File: src/rtl/pipeline_ctrl.sv
// Pipeline sequencer: arbitrates stall/flush requests into per-stage write/flush strobes,
// and keeps saturating stall/flush statistics plus a sticky miss watchdog.
module pipeline_ctrl #(
    parameter int CNT_W        = 16,
    parameter int REDIRECT_CYC = 1,
    parameter int TIMEOUT      = 255
) (
    input  logic             clk,
    input  logic             rst_n,
    input  logic             load_use_hazD,
    input  logic             imiss_req,
    input  logic             imem_ready,
    input  logic             dmiss_req,
    input  logic             dmem_ready,
    input  logic             mispredictE,
    output logic             pc_write,
    output logic             if_id_write,
    output logic             if_id_flush,
    output logic             id_ex_flush,
    output logic             ex_mem_write,
    output logic [1:0]       state,
    output logic [CNT_W-1:0] stall_cycles,
    output logic [CNT_W-1:0] flush_events,
    output logic             miss_timeout
);

    localparam logic [1:0]  S_RUN   = 2'd0;
    localparam logic [1:0]  S_IMISS = 2'd1;
    localparam logic [1:0]  S_DMISS = 2'd2;
    localparam logic [1:0]  S_REDIR = 2'd3;
    localparam logic [3:0]  RC      = 4'(REDIRECT_CYC);
    localparam logic [15:0] TO      = 16'(TIMEOUT);

    logic [1:0]       r_state;
    logic [3:0]       r_rcnt;
    logic [15:0]      r_wd;
    logic [CNT_W-1:0] r_stall;
    logic [CNT_W-1:0] r_flush;
    logic             r_timeout;

    logic       w_dstall, w_istall, w_frz, w_mp_go;
    logic       w_pc, w_ifw, w_iff, w_ief, w_exw;
    logic [1:0] w_next;
    logic [3:0] w_rcnt_next;
    logic [15:0] w_wd_next;

    // A ready arriving with its request cancels the stall in the same cycle.
    assign w_dstall = dmiss_req & ~dmem_ready;
    assign w_istall = imiss_req & ~imem_ready;
    assign w_frz    = (r_state == S_DMISS) | w_dstall;
    assign w_mp_go  = ~w_frz & mispredictE;

    always_comb begin
        w_pc        = 1'b1;
        w_ifw       = 1'b1;
        w_iff       = 1'b0;
        w_ief       = 1'b0;
        w_exw       = 1'b1;
        w_next      = r_state;
        w_rcnt_next = r_rcnt;

        if (w_frz) begin
            w_pc  = 1'b0;
            w_ifw = 1'b0;
            w_exw = 1'b0;
        end else if (w_mp_go) begin
            w_iff = 1'b1;
            w_ief = 1'b1;
        end else begin
            case (r_state)
                S_RUN: begin
                    if (w_istall) begin
                        w_pc  = 1'b0;
                        w_iff = 1'b1;
                    end else if (load_use_hazD) begin
                        w_pc  = 1'b0;
                        w_ifw = 1'b0;
                        w_ief = 1'b1;
                    end
                end
                S_IMISS: begin
                    w_pc  = 1'b0;
                    w_iff = 1'b1;
                end
                S_REDIR: w_iff = 1'b1;
                default: ;
            endcase
        end

        // DMISS only leaves on dmem_ready; mispredict/imiss are re-presented later.
        if (r_state == S_DMISS) begin
            if (dmem_ready) w_next = S_RUN;
        end else if (w_dstall) begin
            w_next      = S_DMISS;
            w_rcnt_next = 4'd0;
        end else if (w_mp_go) begin
            w_next      = S_REDIR;
            w_rcnt_next = RC;
        end else begin
            case (r_state)
                S_RUN:   if (w_istall) w_next = S_IMISS;
                S_IMISS: if (imem_ready) w_next = S_RUN;
                S_REDIR: begin
                    if (r_rcnt <= 4'd1) begin
                        w_next      = S_RUN;
                        w_rcnt_next = 4'd0;
                    end else begin
                        w_rcnt_next = r_rcnt - 4'd1;
                    end
                end
                default: ;
            endcase
        end

        if (!rst_n) begin
            w_pc  = 1'b1;
            w_ifw = 1'b1;
            w_iff = 1'b0;
            w_ief = 1'b0;
            w_exw = 1'b1;
        end
    end

    // Watchdog holds the index of the miss cycle about to run, so it reads TIMEOUT in the TIMEOUT-th cycle.
    assign w_wd_next = (w_next == S_IMISS || w_next == S_DMISS) ?
                       ((r_wd >= TO) ? r_wd : r_wd + 16'd1) : 16'd0;

    always_ff @(posedge clk or negedge rst_n) begin
        if (!rst_n) begin
            r_state   <= S_RUN;
            r_rcnt    <= 4'd0;
            r_wd      <= 16'd0;
            r_stall   <= '0;
            r_flush   <= '0;
            r_timeout <= 1'b0;
        end else begin
            r_state <= w_next;
            r_rcnt  <= w_rcnt_next;
            r_wd    <= w_wd_next;
            if (w_wd_next >= TO) r_timeout <= 1'b1;
            if (!w_pc && r_stall != '1) r_stall <= r_stall + CNT_W'(1);
            if (w_mp_go && r_flush != '1) r_flush <= r_flush + CNT_W'(1);
        end
    end

    assign pc_write     = w_pc;
    assign if_id_write  = w_ifw;
    assign if_id_flush  = w_iff;
    assign id_ex_flush  = w_ief;
    assign ex_mem_write = w_exw;
    assign state        = r_state;
    assign stall_cycles = r_stall;
    assign flush_events = r_flush;
    assign miss_timeout = r_timeout;

endmodule

File: config.mk
export PLATFORM = asap7
export DESIGN_NAME = pipeline_ctrl
export DESIGN_NICKNAME = d
export VERILOG_FILES = /design/src/rtl/pipeline_ctrl.sv
export SDC_FILE = /design/constraint.sdc
export NUM_CORES = 1
export LEC_CHECK = 0
export ABC_CLOCK_PERIOD_IN_PS = 408
export BUFFER_PORTS_ARGS = -buffer_cell BUFx2_ASAP7_75t_R
export CORE_ASPECT_RATIO = 1.5
export CORE_MARGIN = 1.2
export CORE_UTILIZATION = 58
export CORNER = TC
export CTS_CLUSTER_DIAMETER = 30
export DETAILED_ROUTE_END_ITERATION = 8
export PLACE_DENSITY = 0.87
export REMOVE_ABC_BUFFERS = 1
export SETUP_SLACK_MARGIN = 40.0
export SYNTH_ARGS = -nofsm -noshare
export SYNTH_HDL_FRONTEND = slang
export SYNTH_SLANG_ARGS = --single-unit
File: constraint.sdc
# times in ps, capacitances in fF
create_clock -name clk -period 408 [get_ports clk]
set_clock_uncertainty 10 [all_clocks]
set_input_delay 81.6 -clock clk [delete_from_list [all_inputs] [get_ports clk]]
set_output_delay 81.6 -clock clk [all_outputs]
set_load 2 [all_outputs]
==> metrics.md, run 1 <==
| Metric | Value |
|---|---|
| Critical path launch point type | `register` |
| CP arrival | `273 ps` |
| Final ANT Viol Nets | `0` |
| Synth Cell Area | `42.4 um2` |
| GRT Total Usage | `7.55%` |
| Largest fanout on the critical path | `5` |
| Syn Area/Cell | `0.153 um2` |
| Die area | `121 um2` |
| Placed Instance Area | `50.0 um2` |
| Vias/cell | `6.19` |
| Site Rows | `38` |
| Sequential area share after synthesis | `49.2%` |
| Post-DP HPWL | `556 um` |
| Worst Setup End Kind | `output pin` |
| DR iter-0 viols | `71` |
| FF+latch count, synth | `55` |
| Remaining DRCs | `0` |
| Worst hold path type | `in2async` |
| CTS Buf Count | `5` |
| P&R area growth vs syn | `21.0%` |
| Count of buffers from port buffering | `47` |
| CP max-delay cell | `DFFASRHQNx1` |
| CP Buf/Inv Count | `2` |
| Netlist cell types | `39` |
| Routability congestion estimate | `0.554` |
| Routed wl M3 | `386 um` |
| RSZ-0062 raised after global routing | `true` |
| Slew Limit Fails | `0` |
| CTS H-tree depth | `2` |
| Crit-path leading delay family | `flip-flops` |
| Core area | `70.9 um2` |
| IR drop worst, VDD | `2740 uV` |
| Routed length on M2 | `245 um` |
| Ports | `48` |
| Hold Vio Cnt, Final | `0` |
| CTS tree | `done` |
| Starting Density | `59.8%` |
| Drt first pass iters | `3` |
| Highest Signal Layer | `M5` |
| Period minus WS final | `364 ps` |
| Root buf cell | `BUFx2` |
| Cts-stage hold buffer count | `0` |
| Setup TNS | `0 ps` |
| Post-synth ARST share | `100%` |
| Vias in the first global route | `2682` |
| N_diodes | `0` |
| Worst path cell trace | `BUFx6f -> AOI22x1 -> OA21x2 -> OR2x2 -> BUFx2` |
| Post-synth top flop | `DFFASRHQNx1` |
| Cells after Synth | `277` |
| Final period util | `89.3%` |
| Total power | `534 uW` |
| Leak | `34.4 nW` |
| Grt ovf | `0` |
| Die height | `12.9 um` |
| Peak Freq | `2740 MHz` |
| YS warnings | `1` |
| Slew @ Worst Pin | `85.0 ps` |
| Maximum clock path buffer count | `2` |
| Design area | `51.3 um2` |
| Drt total wl | `716 um` |
| Die width | `9.38 um` |
| M4 wire length | `59 um` |
| Clock Latency Late Sink | `58 ps` |
| Final setup fails | `0` |
| Largest stage delay, worst path | `80 ps` |
| Status | `finished, final reports clean` |
| Largest net degree at the start of global routing | `28` |
| Max-slew headroom | `73.4%` |
| Vias | `2879` |
| Max_cap viols | `0` |
| Fraction of layout cells with a size suffix above 1 | `31.9%` |
| WS Path Type | `reg2out` |
| Multi-input gate area | `18.8 um2` |
| Pwr dens | `10400 nW/um2` |
| WL per Instance | `1.54 um` |
| Total of fill cells in the finished design | `369` |
| Clock transition at the registers of the reported paths | `43 ps` |
| First-pass GRT wire length | `1.22 mm` |
| Required @ worst endpoint | `316 ps` |
| Sequential cell area | `20.8 um2` |
| TritonCTS Sinks | `55` |
| Nets | `398` |
worst paths after layout:
kind / startpoint / end / slack (ps) / cells after the start
min reg2reg: flush_events[15] / flush_events[15] / 47 / 1
min in group clk: dmiss_req / state[0] / 30 / 2
min: rst_n / state[0] / 13 / 1
max reg2reg: stall_cycles[1] / stall_cycles[11] / 57 / 6
max in group asynchronous: rst_n / flush_events[9] / 285 / 2
max: state[0] / pc_write / 44 / 5
cells in the final DEF, fill, tap and decap left out, types with 2 or more instances in the layout:
cell	synthesis	final
XOR2x2	2	2
OR3x2	3	3
XNOR2x1	5	5
OR2x2	6	6
AO32x1	4	4
OR4x1	9	9
NOR2x1	22	22
OA21x2	10	10
NOR3x1	4	4
OR4x2	3	3
XNOR2x2	16	16
OR5x1	4	4
NAND2x1	10	10
BUFx2	2	52
INVx3	1	2
AND4x1	2	2
AOI211x1	3	3
AOI22x1	2	2
AOI21x1	2	2
BUFx3	4	13
TIEHIx1	1	55
OR3x1	18	18
AO21x1	8	8
OA211x2	3	3
AND3x1	4	4
INVx1	42	42
DFFASRHQNx1	55	55
OAI21x1	12	12
AND2x2	10	10
worst register-to-register path: stages, from the launching register on:
cell and delay (ps):
DFFASRHQNx1 84, OR4x2 60, OR5x2 66, NOR3x1 18, OR3x2 42, OR3x1 34, XNOR2x2 25
synth_stat cells, types with 4 or more instances:
| library cell | number | area, um2 |
|---|---|---|
| NOR2x1 | 22 | 1.92 |
| NAND2x1 | 10 | 0.875 |
| DFFASRHQNx1 | 55 | 20.8 |
| OAI21x1 | 12 | 1.40 |
| INVx1 | 42 | 1.84 |
| BUFx3 | 4 | 0.350 |
| OR2x2 | 6 | 0.525 |
| OA21x2 | 10 | 1.02 |
| XNOR2x2 | 16 | 2.57 |
| OR5x1 | 4 | 0.467 |
| OR4x1 | 9 | 0.919 |
| OR3x1 | 18 | 1.57 |
| NOR3x1 | 4 | 0.642 |
| AND3x1 | 4 | 0.350 |
| AND2x2 | 10 | 0.875 |
| XNOR2x1 | 5 | 0.875 |
| AO32x1 | 4 | 0.467 |
| AO21x1 | 8 | 0.700 |
stage by stage:
step	setup slack (ps)	utilization (%)	hold slack (ps)	instances
global route	34.8	72.3	9.36	465
detailed placement	53.2	70.5	48.9	450
global placement	57.3	70.5	48.7	450
floorplan	33.8	-	46.6	323
CTS	37.0	71.5	12.1	459
finish	43.7	72.3	12.5	465
kinds of logic (layout without fill, tap and decap cells):
| logic type | after synthesis | count (layout) | share of synthesized area (%) |
|---|---|---|---|
| other cells | 1 | 55 | 0.103 |
| simple gates | 97 | 97 | 21.8 |
| xor+xnor | 23 | 23 | 8.87 |
| flops | 55 | 55 | 49.2 |
| compound gates | 49 | 49 | 13.6 |
| buf+inv | 52 | 110 | 6.43 |
repair_timing:
item / CTS / global route
gates resized for setup: 0 / 3
setup buffers: 3 / 6
endpoints found under the setup margin: 5 / 2
pin swaps: 0 / 1
layer usage:
layer	GRT usage [%]	vias to the layer above
M7	0	-
M6	0	0
M5	2.47	0
M4	2.40	27
M3	16.2	165
M2	15.7	1605
M1	-	1082
state kept, by name (all words and copies together) (netlist names):
register,flops
flush_events,16
miss_timeout,1
r_rcnt,4
r_wd,16
stall_cycles,16
state,2
where the power goes:
part / internal, mW / switching (mW) / total (mW)
sequential: 0.174 / 0.0405 / 0.215
clock: 0.0151 / 0.0443 / 0.0594
combinational: 0.125 / 0.135 / 0.260
total: 0.314 / 0.220 / 0.534
layout make-up:
type,count,area share [%]
inverters,44,3.86
well taps,76,4.32
multi-input cells,169,36.6
flip-flops and latches,55,40.6
repair buffers,60,9.04
clock buffers,6,0.853
tie cells,55,4.69
(Power assumes the default switching activity.)
==> inputs of run 2 (changes only) <==
--- a/config.mk
+++ b/config.mk
@@ -9,11 +9,11 @@
 export BUFFER_PORTS_ARGS = -buffer_cell BUFx2_ASAP7_75t_R
 export CORE_ASPECT_RATIO = 1.5
 export CORE_MARGIN = 1.2
-export CORE_UTILIZATION = 58
+export CORE_UTILIZATION = 40
 export CORNER = TC
 export CTS_CLUSTER_DIAMETER = 30
 export DETAILED_ROUTE_END_ITERATION = 8
-export PLACE_DENSITY = 0.87
+export PLACE_DENSITY = 0.66
 export REMOVE_ABC_BUFFERS = 1
 export SETUP_SLACK_MARGIN = 40.0
 export SYNTH_ARGS = -nofsm -noshare
==> run 2 against run 1 <==
Sequential power barely moved; largest cell class unchanged; critical path depth is 2 higher; routed wire length increased by 5.4%; worst setup slack got worse by 0.22 ps; largest power group unchanged; critical path type unchanged.
==> metrics.md, run 2 (synthesis gave the netlist of run 1 again) <==
| Metric | Value |
|---|---|
| Root buf cell | `BUFx4` |
| Final period util | `89.4% (about the same)` |
| P&R area growth vs syn | `22.3%` |
| DR iter-0 viols | `61 (-14%)` |
| Drt first pass iters | `4 (+1)` |
| Most frequent cells in the layout | `DFFASRHQNx1, TIEHIx1, BUFx2` |
| Clock transition at the registers of the reported paths | `28 ps (-15 ps)` |
| Sw Ratio | `40.0% (-1.2 points)` |
| Design area | `51.8 um2 (+1.1%)` |
| Hold Vio Cnt, Final | `0 (unchanged)` |
| Largest fanout on the critical path | `2 (-3)` |
| Required @ worst endpoint | `316 ps (about the same)` |
| Worst hold path type | `in2async` |
| Clock share of power | `16.3% (+5.2 points)` |
| Critical path launch point type | `register` |
| Cts-stage hold buffer count | `0 (unchanged)` |
| TritonCTS Sinks | `55 (unchanged)` |
| Nets | `392 (-1.5%)` |
| Comb pwr share | `45.0% (-3.7 points)` |
| RSZ-0062 raised after global routing | `true` |
| Count of buffers from port buffering | `47 (unchanged)` |
| Vias/cell | `5.85 (-5.5%)` |
| Maximum clock path buffer count | `2 (unchanged)` |
| Die height | `15.0 um (+17%)` |
| Core area | `103 um2 (+46%)` |
| Status | `finished, final reports clean` |
| Largest net degree at the start of global routing | `38 (+36%)` |
| CP arrival | `273 ps (about the same)` |
| Worst Setup End Kind | `output pin` |
| Post-DP HPWL | `578 um (+3.8%)` |
| R2R setup slack | `63 ps (+6 ps)` |
| IR drop worst, VDD | `2410 uV (-12%)` |
| N_diodes | `0 (unchanged)` |
| Pint | `334 uW (+6.3%)` |
| Routability congestion estimate | `0.548 (-1.0%)` |
| Remaining DRCs | `0 (unchanged)` |
| Vias | `2790 (-3.1%)` |
| Slew Limit Fails | `0 (unchanged)` |
| Flop pwr share | `38.7% (-1.5 points)` |
| Final setup fails | `0 (unchanged)` |
| Drt total wl | `755 um (+5.4%)` |
| Starting Density | `41.1% (-19 points)` |
| Leak | `34.6 nW (+0.48%)` |
| Vias in the first global route | `2704 (+0.82%)` |
| Site Rows | `46 (+21%)` |
| Peak Freq | `2740 MHz (about the same)` |
| Setup TNS | `0 ps (unchanged)` |
| WS Path Type | `reg2out` |
| WL per Instance | `1.58 um (+2.8%)` |
| Clock Latency Late Sink | `60 ps (+2 ps)` |
| Pwr dens | `10700 nW/um2 (+3.0%)` |
| Max_cap viols | `0 (unchanged)` |
| Die width | `10.8 um (+15%)` |
| Max-slew headroom | `64.2% (-9.3 points)` |
| Slew @ Worst Pin | `115 ps (+29.7 ps)` |
| Psw | `222 uW (+0.96%)` |
| First-pass GRT wire length | `1.25 mm (+2.5%)` |
| CTS Buf Count | `5 (unchanged)` |
| Die area | `162 um2 (+34%)` |
| CTS H-tree depth | `2 (unchanged)` |
| Final ANT Viol Nets | `0 (unchanged)` |
| GRT Total Usage | `5.94% (-1.6 points)` |
| Ports | `48 (unchanged)` |
| Placed Instance Area | `50.5 um2 (+0.93%)` |
| CTS tree | `done` |
| Grt ovf | `0 (unchanged)` |
| Fraction of layout cells with a size suffix above 1 | `31.2% (-0.71 points)` |
| Period minus WS final | `365 ps (+0.216 ps)` |
==> run 2: changes by cell type in the layout (fill, tap and decap cells not counted), sizes merged <==
cell  delta
BUF      -5
INV      +1
==> run 2: worst max-delay path, cell delays in order, from the launching register on <==
cell         delay, ps
DFFASRHQNx1         73
INVx3               11
AO21x1              25
INVx1               10
AND3x1              28
AND3x1              30
AOI21x1             12
BUFx3               24
==> run 2: stage by stage <==
step | utilization [%] | std cells | power (mW) | hold WS, ps | setup WS [ps]
final | 50.2 | 477 | 0.556 | 12.9 | 43.4
after global routing | 50.2 | 477 | 0.580 | 10.8 | 30.8
after CTS | 50.0 | 476 | 0.557 | 10.7 | 40.8
after detailed placement | 48.9 | 466 | 0.464 | 48.9 | 60.6
after global placement | 48.9 | 466 | 0.461 | 48.5 | 63.6
after floorplan | - | 323 | 0.399 | 46.6 | 33.8
==> run 2: area by class of cell <==
type / instances / area [um2]
clock buffer: 7 / 0.889
clock inverter: 1 / 0.0729
inverter: 44 / 1.97
multi-input combinational: 169 / 18.9
timing repair buffer: 54 / 4.11
sequential: 55 / 20.8
tie: 55 / 2.41
tap: 92 / 2.68
fill: 580 / 51.4
==> run 2: worst paths after layout <==
check | cells past startpoint | to | from
worst max-delay path | 7 | if_id_write | state[0]
max in group asynchronous | 2 | r_wd[8] | rst_n
worst min-delay path | 1 | flush_events[10] | rst_n
worst min register to register | 1 | r_wd[8] | r_wd[8]
min in group clk | 2 | state[0] | dmiss_req
worst max register to register | 6 | stall_cycles[8] | stall_cycles[0]
==> run 2: power groups by stage <==
stage          sequential [mW]  combinational (mW)  clock [mW]
5_1_grt                  0.219               0.264      0.0976
4_1_cts                  0.215               0.249      0.0929
6_report                 0.215               0.250      0.0907
3_3_place_gp             0.222               0.240           0
3_5_place_dp             0.222               0.241           0
2_1_floorplan            0.219               0.180           0
==> run 2: timing repair <==
| item | in CTS | in global routing |
|---|---|---|
| setup endpoints to repair | 5 | 2 |
| setup buffers | 2 | 1 |
| pin swaps | 0 | 1 |
| gates resized for setup | 0 | 3 |
==> run 2: layer usage <==
layer | wire length [um] | share of wire (%) | track usage [%]
M2 | 250 | 33 | 11.8
M4 | 78 | 10 | 2.47
M5 | 20 | 2.6 | 1.80
M3 | 406 | 54 | 12.7
M7 | 0 | 0 | 0
M6 | 0 | 0 | 0
==> inputs of run 3 (changes only) <==
--- a/config.mk
+++ b/config.mk
@@ -5,6 +5,7 @@
 export SDC_FILE = /design/constraint.sdc
 export NUM_CORES = 1
 export LEC_CHECK = 0
+export ABC_AREA = 1
 export ABC_CLOCK_PERIOD_IN_PS = 408
 export BUFFER_PORTS_ARGS = -buffer_cell BUFx2_ASAP7_75t_R
 export CORE_ASPECT_RATIO = 1.5
@@ -13,7 +14,7 @@
 export CORNER = TC
 export CTS_CLUSTER_DIAMETER = 30
 export DETAILED_ROUTE_END_ITERATION = 8
-export PLACE_DENSITY = 0.66
+export PLACE_DENSITY = 0.65
 export REMOVE_ABC_BUFFERS = 1
 export SETUP_SLACK_MARGIN = 40.0
 export SYNTH_ARGS = -nofsm -noshare
==> run 3 against run 2 <==
Sequential share of layout area is 7.5 points lower; largest power group unchanged; area after synthesis is 24% higher; combinational power is 52% higher; power is 21% higher; critical endpoint is now pc_write; via count is 21% higher; critical path type unchanged; clock-buffer cell count is 2 lower; sequential power is 2% lower.
==> metrics.md, run 3 <==
| Metric | Value |
|---|---|
| Period minus WS final | `364 ps (-0.503 ps)` |
| Largest fanout on the critical path | `4 (+2)` |
| Vias | `3365 (+21%)` |
| Core area | `128 um2 (+24%)` |
| IR drop worst, VDD | `2900 uV (+21%)` |
| Maximum clock path buffer count | `2 (unchanged)` |
| Most Crowded Layer GR | `M3` |
| Site Rows | `51 (+11%)` |
| Peak Freq | `2750 MHz (+0.14%)` |
| Placed Instance Area | `61.0 um2 (+21%)` |
| Largest net degree at the start of global routing | `49 (+29%)` |
| Nets | `493 (+26%)` |
| M4 wire length | `89 um (+14%)` |
| Most frequent cells in the layout | `DFFASRHQNx1, TIEHIx1, INVx1` |
| CTS tree | `done` |
| Hold Vio Cnt, Final | `0 (unchanged)` |
| FF+latch count, synth | `55 (unchanged)` |
| Share of the synthesized area in the top cell type | `39.7% (-9.5 points)` |
| Psw | `302 uW (+36%)` |
| Worst hold path type | `in2async` |
| DP Worst Slack | `36.3 ps (-24.3 ps)` |
| Post-synth top flop | `DFFASRHQNx1` |
| R2R setup slack | `45 ps (-18 ps)` |
| Max-slew headroom | `55.1% (-9.1 points)` |
| YS warnings | `1 (unchanged)` |
| Netlist cell types | `36 (-7.7%)` |
| N_diodes | `0 (unchanged)` |
| P&R area growth vs syn | `21.4%` |
| DR iter-0 viols | `59 (-3.3%)` |
| Die area | `193 um2 (+19%)` |
| Leak | `45.3 nW (+31%)` |
| Sw Ratio | `45.0% (+5.0 points)` |
| Final ANT Viol Nets | `0 (unchanged)` |
| Post-synth ARST share | `100% (unchanged)` |
| CTS H-tree depth | `2 (unchanged)` |
| Max_cap viols | `0 (unchanged)` |
| Clock transition at the registers of the reported paths | `33 ps (+5 ps)` |
| Design area | `63.7 um2 (+23%)` |
| Most frequent cells after synthesis | `DFFASRHQNx1, INVx1, NOR2x1, XOR2x2, NAND2x1` |
| Status | `finished, final reports clean` |
| Sequential area share after synthesis | `39.7% (-9.5 points)` |
| Synth area leaders | `DFFASRHQNx1, XOR2x2, NOR2x1` |
| Setup TNS | `0 ps (unchanged)` |
| Drt total wl | `923 um (+22%)` |
| Synth Cell Area | `52.5 um2 (+24%)` |
| Slew Limit Fails | `0 (unchanged)` |
| Largest area contributor in the netlist | `DFFASRHQNx1` |
| Vias in the first global route | `3323 (+23%)` |
| Routability congestion estimate | `0.529 (-3.6%)` |
| Final setup fails | `0 (unchanged)` |
| First-pass GRT wire length | `1.53 mm (+23%)` |
| RSZ-0062 raised after global routing | `true` |
| Die width | `11.8 um (+8.8%)` |
| Slew @ Worst Pin | `144 ps (+29.1 ps)` |
| Root buf cell | `BUFx4` |
| Clock share of power | `12.2% (-4.1 points)` |
| Count of buffers from port buffering | `47 (unchanged)` |
| Vias/cell | `5.72 (-2.2%)` |
| Die height | `16.4 um (+9.5%)` |
| M3 global-route usage | `13.2% (+0.52 points)` |
| Flop pwr share | `31.4% (-7.3 points)` |
| Worst Setup End Kind | `output pin` |
| Routed length on M2 | `327 um (+31%)` |
| M2 Use GR | `12.2% (+0.32 points)` |
| Drt first pass iters | `2 (-2)` |
| Cells after Synth | `359 (+30%)` |
| Critical path launch point type | `register` |
| WL per Instance | `1.57 um (-0.83%)` |
| Required @ worst endpoint | `316 ps (about the same)` |
| Grt ovf | `0 (unchanged)` |
| Ports | `48 (unchanged)` |
| Hold WS | `5.40 ps (-7.54 ps)` |
| Pint | `370 uW (+11%)` |
| Clock Latency Late Sink | `62 ps (+2 ps)` |
| CP arrival | `272 ps (about the same)` |
| GRT Total Usage | `6.07% (+0.13 points)` |
| Post-DP HPWL | `720 um (+25%)` |
| Cts-stage hold buffer count | `0 (unchanged)` |
| Comb pwr share | `56.4% (+11 points)` |
| Pwr dens | `10500 nW/um2 (-1.7%)` |
| Top-count cell post-synth | `DFFASRHQNx1` |
| Dpl cells | `562 (+21%)` |
| Syn Area/Cell | `0.146 um2 (-4.4%)` |
| WS Path Type | `reg2out` |
| TritonCTS Sinks | `55 (unchanged)` |
| Fraction of layout cells with a size suffix above 1 | `33.7% (+2.6 points)` |
| Remaining DRCs | `0 (unchanged)` |
| Final worst slack | `43.9 ps (+0.503 ps)` |
| Final period util | `89.2% (-0.12 points)` |
| Starting Density | `41.1% (about the same)` |
| CTS Buf Count | `5 (unchanged)` |
| M4 usage | `2.49% (+0.014 points)` |
| Fin cells | `588 (+23%)` |
| Routed wl M3 | `488 um (+20%)` |
-- run 3: cell count changes after synthesis, sizes merged, moves of 6 or more --
cell,change
NOR2,+49
XOR2,+29
AOI21,+22
NAND2,+20
XNOR2,-18
OR3,-14
INV,+13
OR4,-10
NAND3,+8
OA21,-6
OR2,-6
-- run 3: metal layers --
| metal | part of all wire (%) | up-vias |
|---|---|---|
| M6 | 0 | 0 |
| M5 | 1.8 | 0 |
| M2 | 35 | 1900 |
| M7 | 0 | - |
| M4 | 9.6 | 15 |
| M1 | - | 1316 |
| M3 | 53 | 134 |
-- run 3: cells by family after synthesis --
kind of cell,Yosys count,synth area share [%]
xor gates and xnor gates,34,10.4
and+or+nand+nor,145,29.9
AOI/OAI and AO/OA,59,12.8
other,1,0.0833
buffers and inverters,65,7.19
DFF,55,39.7
-- run 3: power groups by stage --
| stage | Sequential, mW | Clock, mW | Combinational, mW |
|---|---|---|---|
| floorplan | 0.214 | 0 | 0.281 |
| global placement | 0.218 | 0 | 0.346 |
| detailed placement | 0.219 | 0 | 0.348 |
| CTS | 0.213 | 0.0847 | 0.358 |
| global route | 0.214 | 0.0887 | 0.398 |
| finish | 0.211 | 0.0823 | 0.379 |
-- run 3: final cells by class --
type,count,area [um2]
Fill cell,701,64.2
Sequential cell,55,20.8
Clock buffer,5,0.510
Tie cell,55,2.41
Tap cell,102,2.97
Timing Repair Buffer,73,5.90
Clock inverter,3,0.481
Multi-Input combinational cell,238,27.9
Inverter,57,2.71
-- run 3: worst paths after layout --
| path | start | to | cells past startpoint |
|---|---|---|---|
| worst max-delay path | state[0] | pc_write | 7 |
| worst min-delay path | rst_n | state[1] | 1 |
| worst max register to register | state[0] | stall_cycles[13] | 12 |
| worst min register to register | r_wd[8] | r_wd[8] | 1 |
| max in group asynchronous | rst_n | r_wd[14] | 2 |
| min in group clk | mispredictE | state[1] | 3 |
-- run 3: stage by stage --
step           power (mW)  utilization [%]
2_1_floorplan       0.496                -
4_1_cts             0.656             49.0
5_1_grt             0.701             49.8
6_report            0.672             49.8
3_3_place_gp        0.565             47.7
3_5_place_dp        0.567             47.7
-- run 3: timing repair --
action,in CTS,in global routing
pin swaps,1,3
endpoints found under the setup margin,11,18
endpoints found under the hold margin,0,0
cloned,0,0
resized for setup,2,3
setup buffers,7,11
-- run 3: critical path, cell delays in order (launching register included) --
cell         delay, ps
DFFASRHQNx1         79
INVx5               16
NOR2x2              12
AO21x2              31
AND2x4              23
INVx4                7
OA21x2              22
BUFx3               20
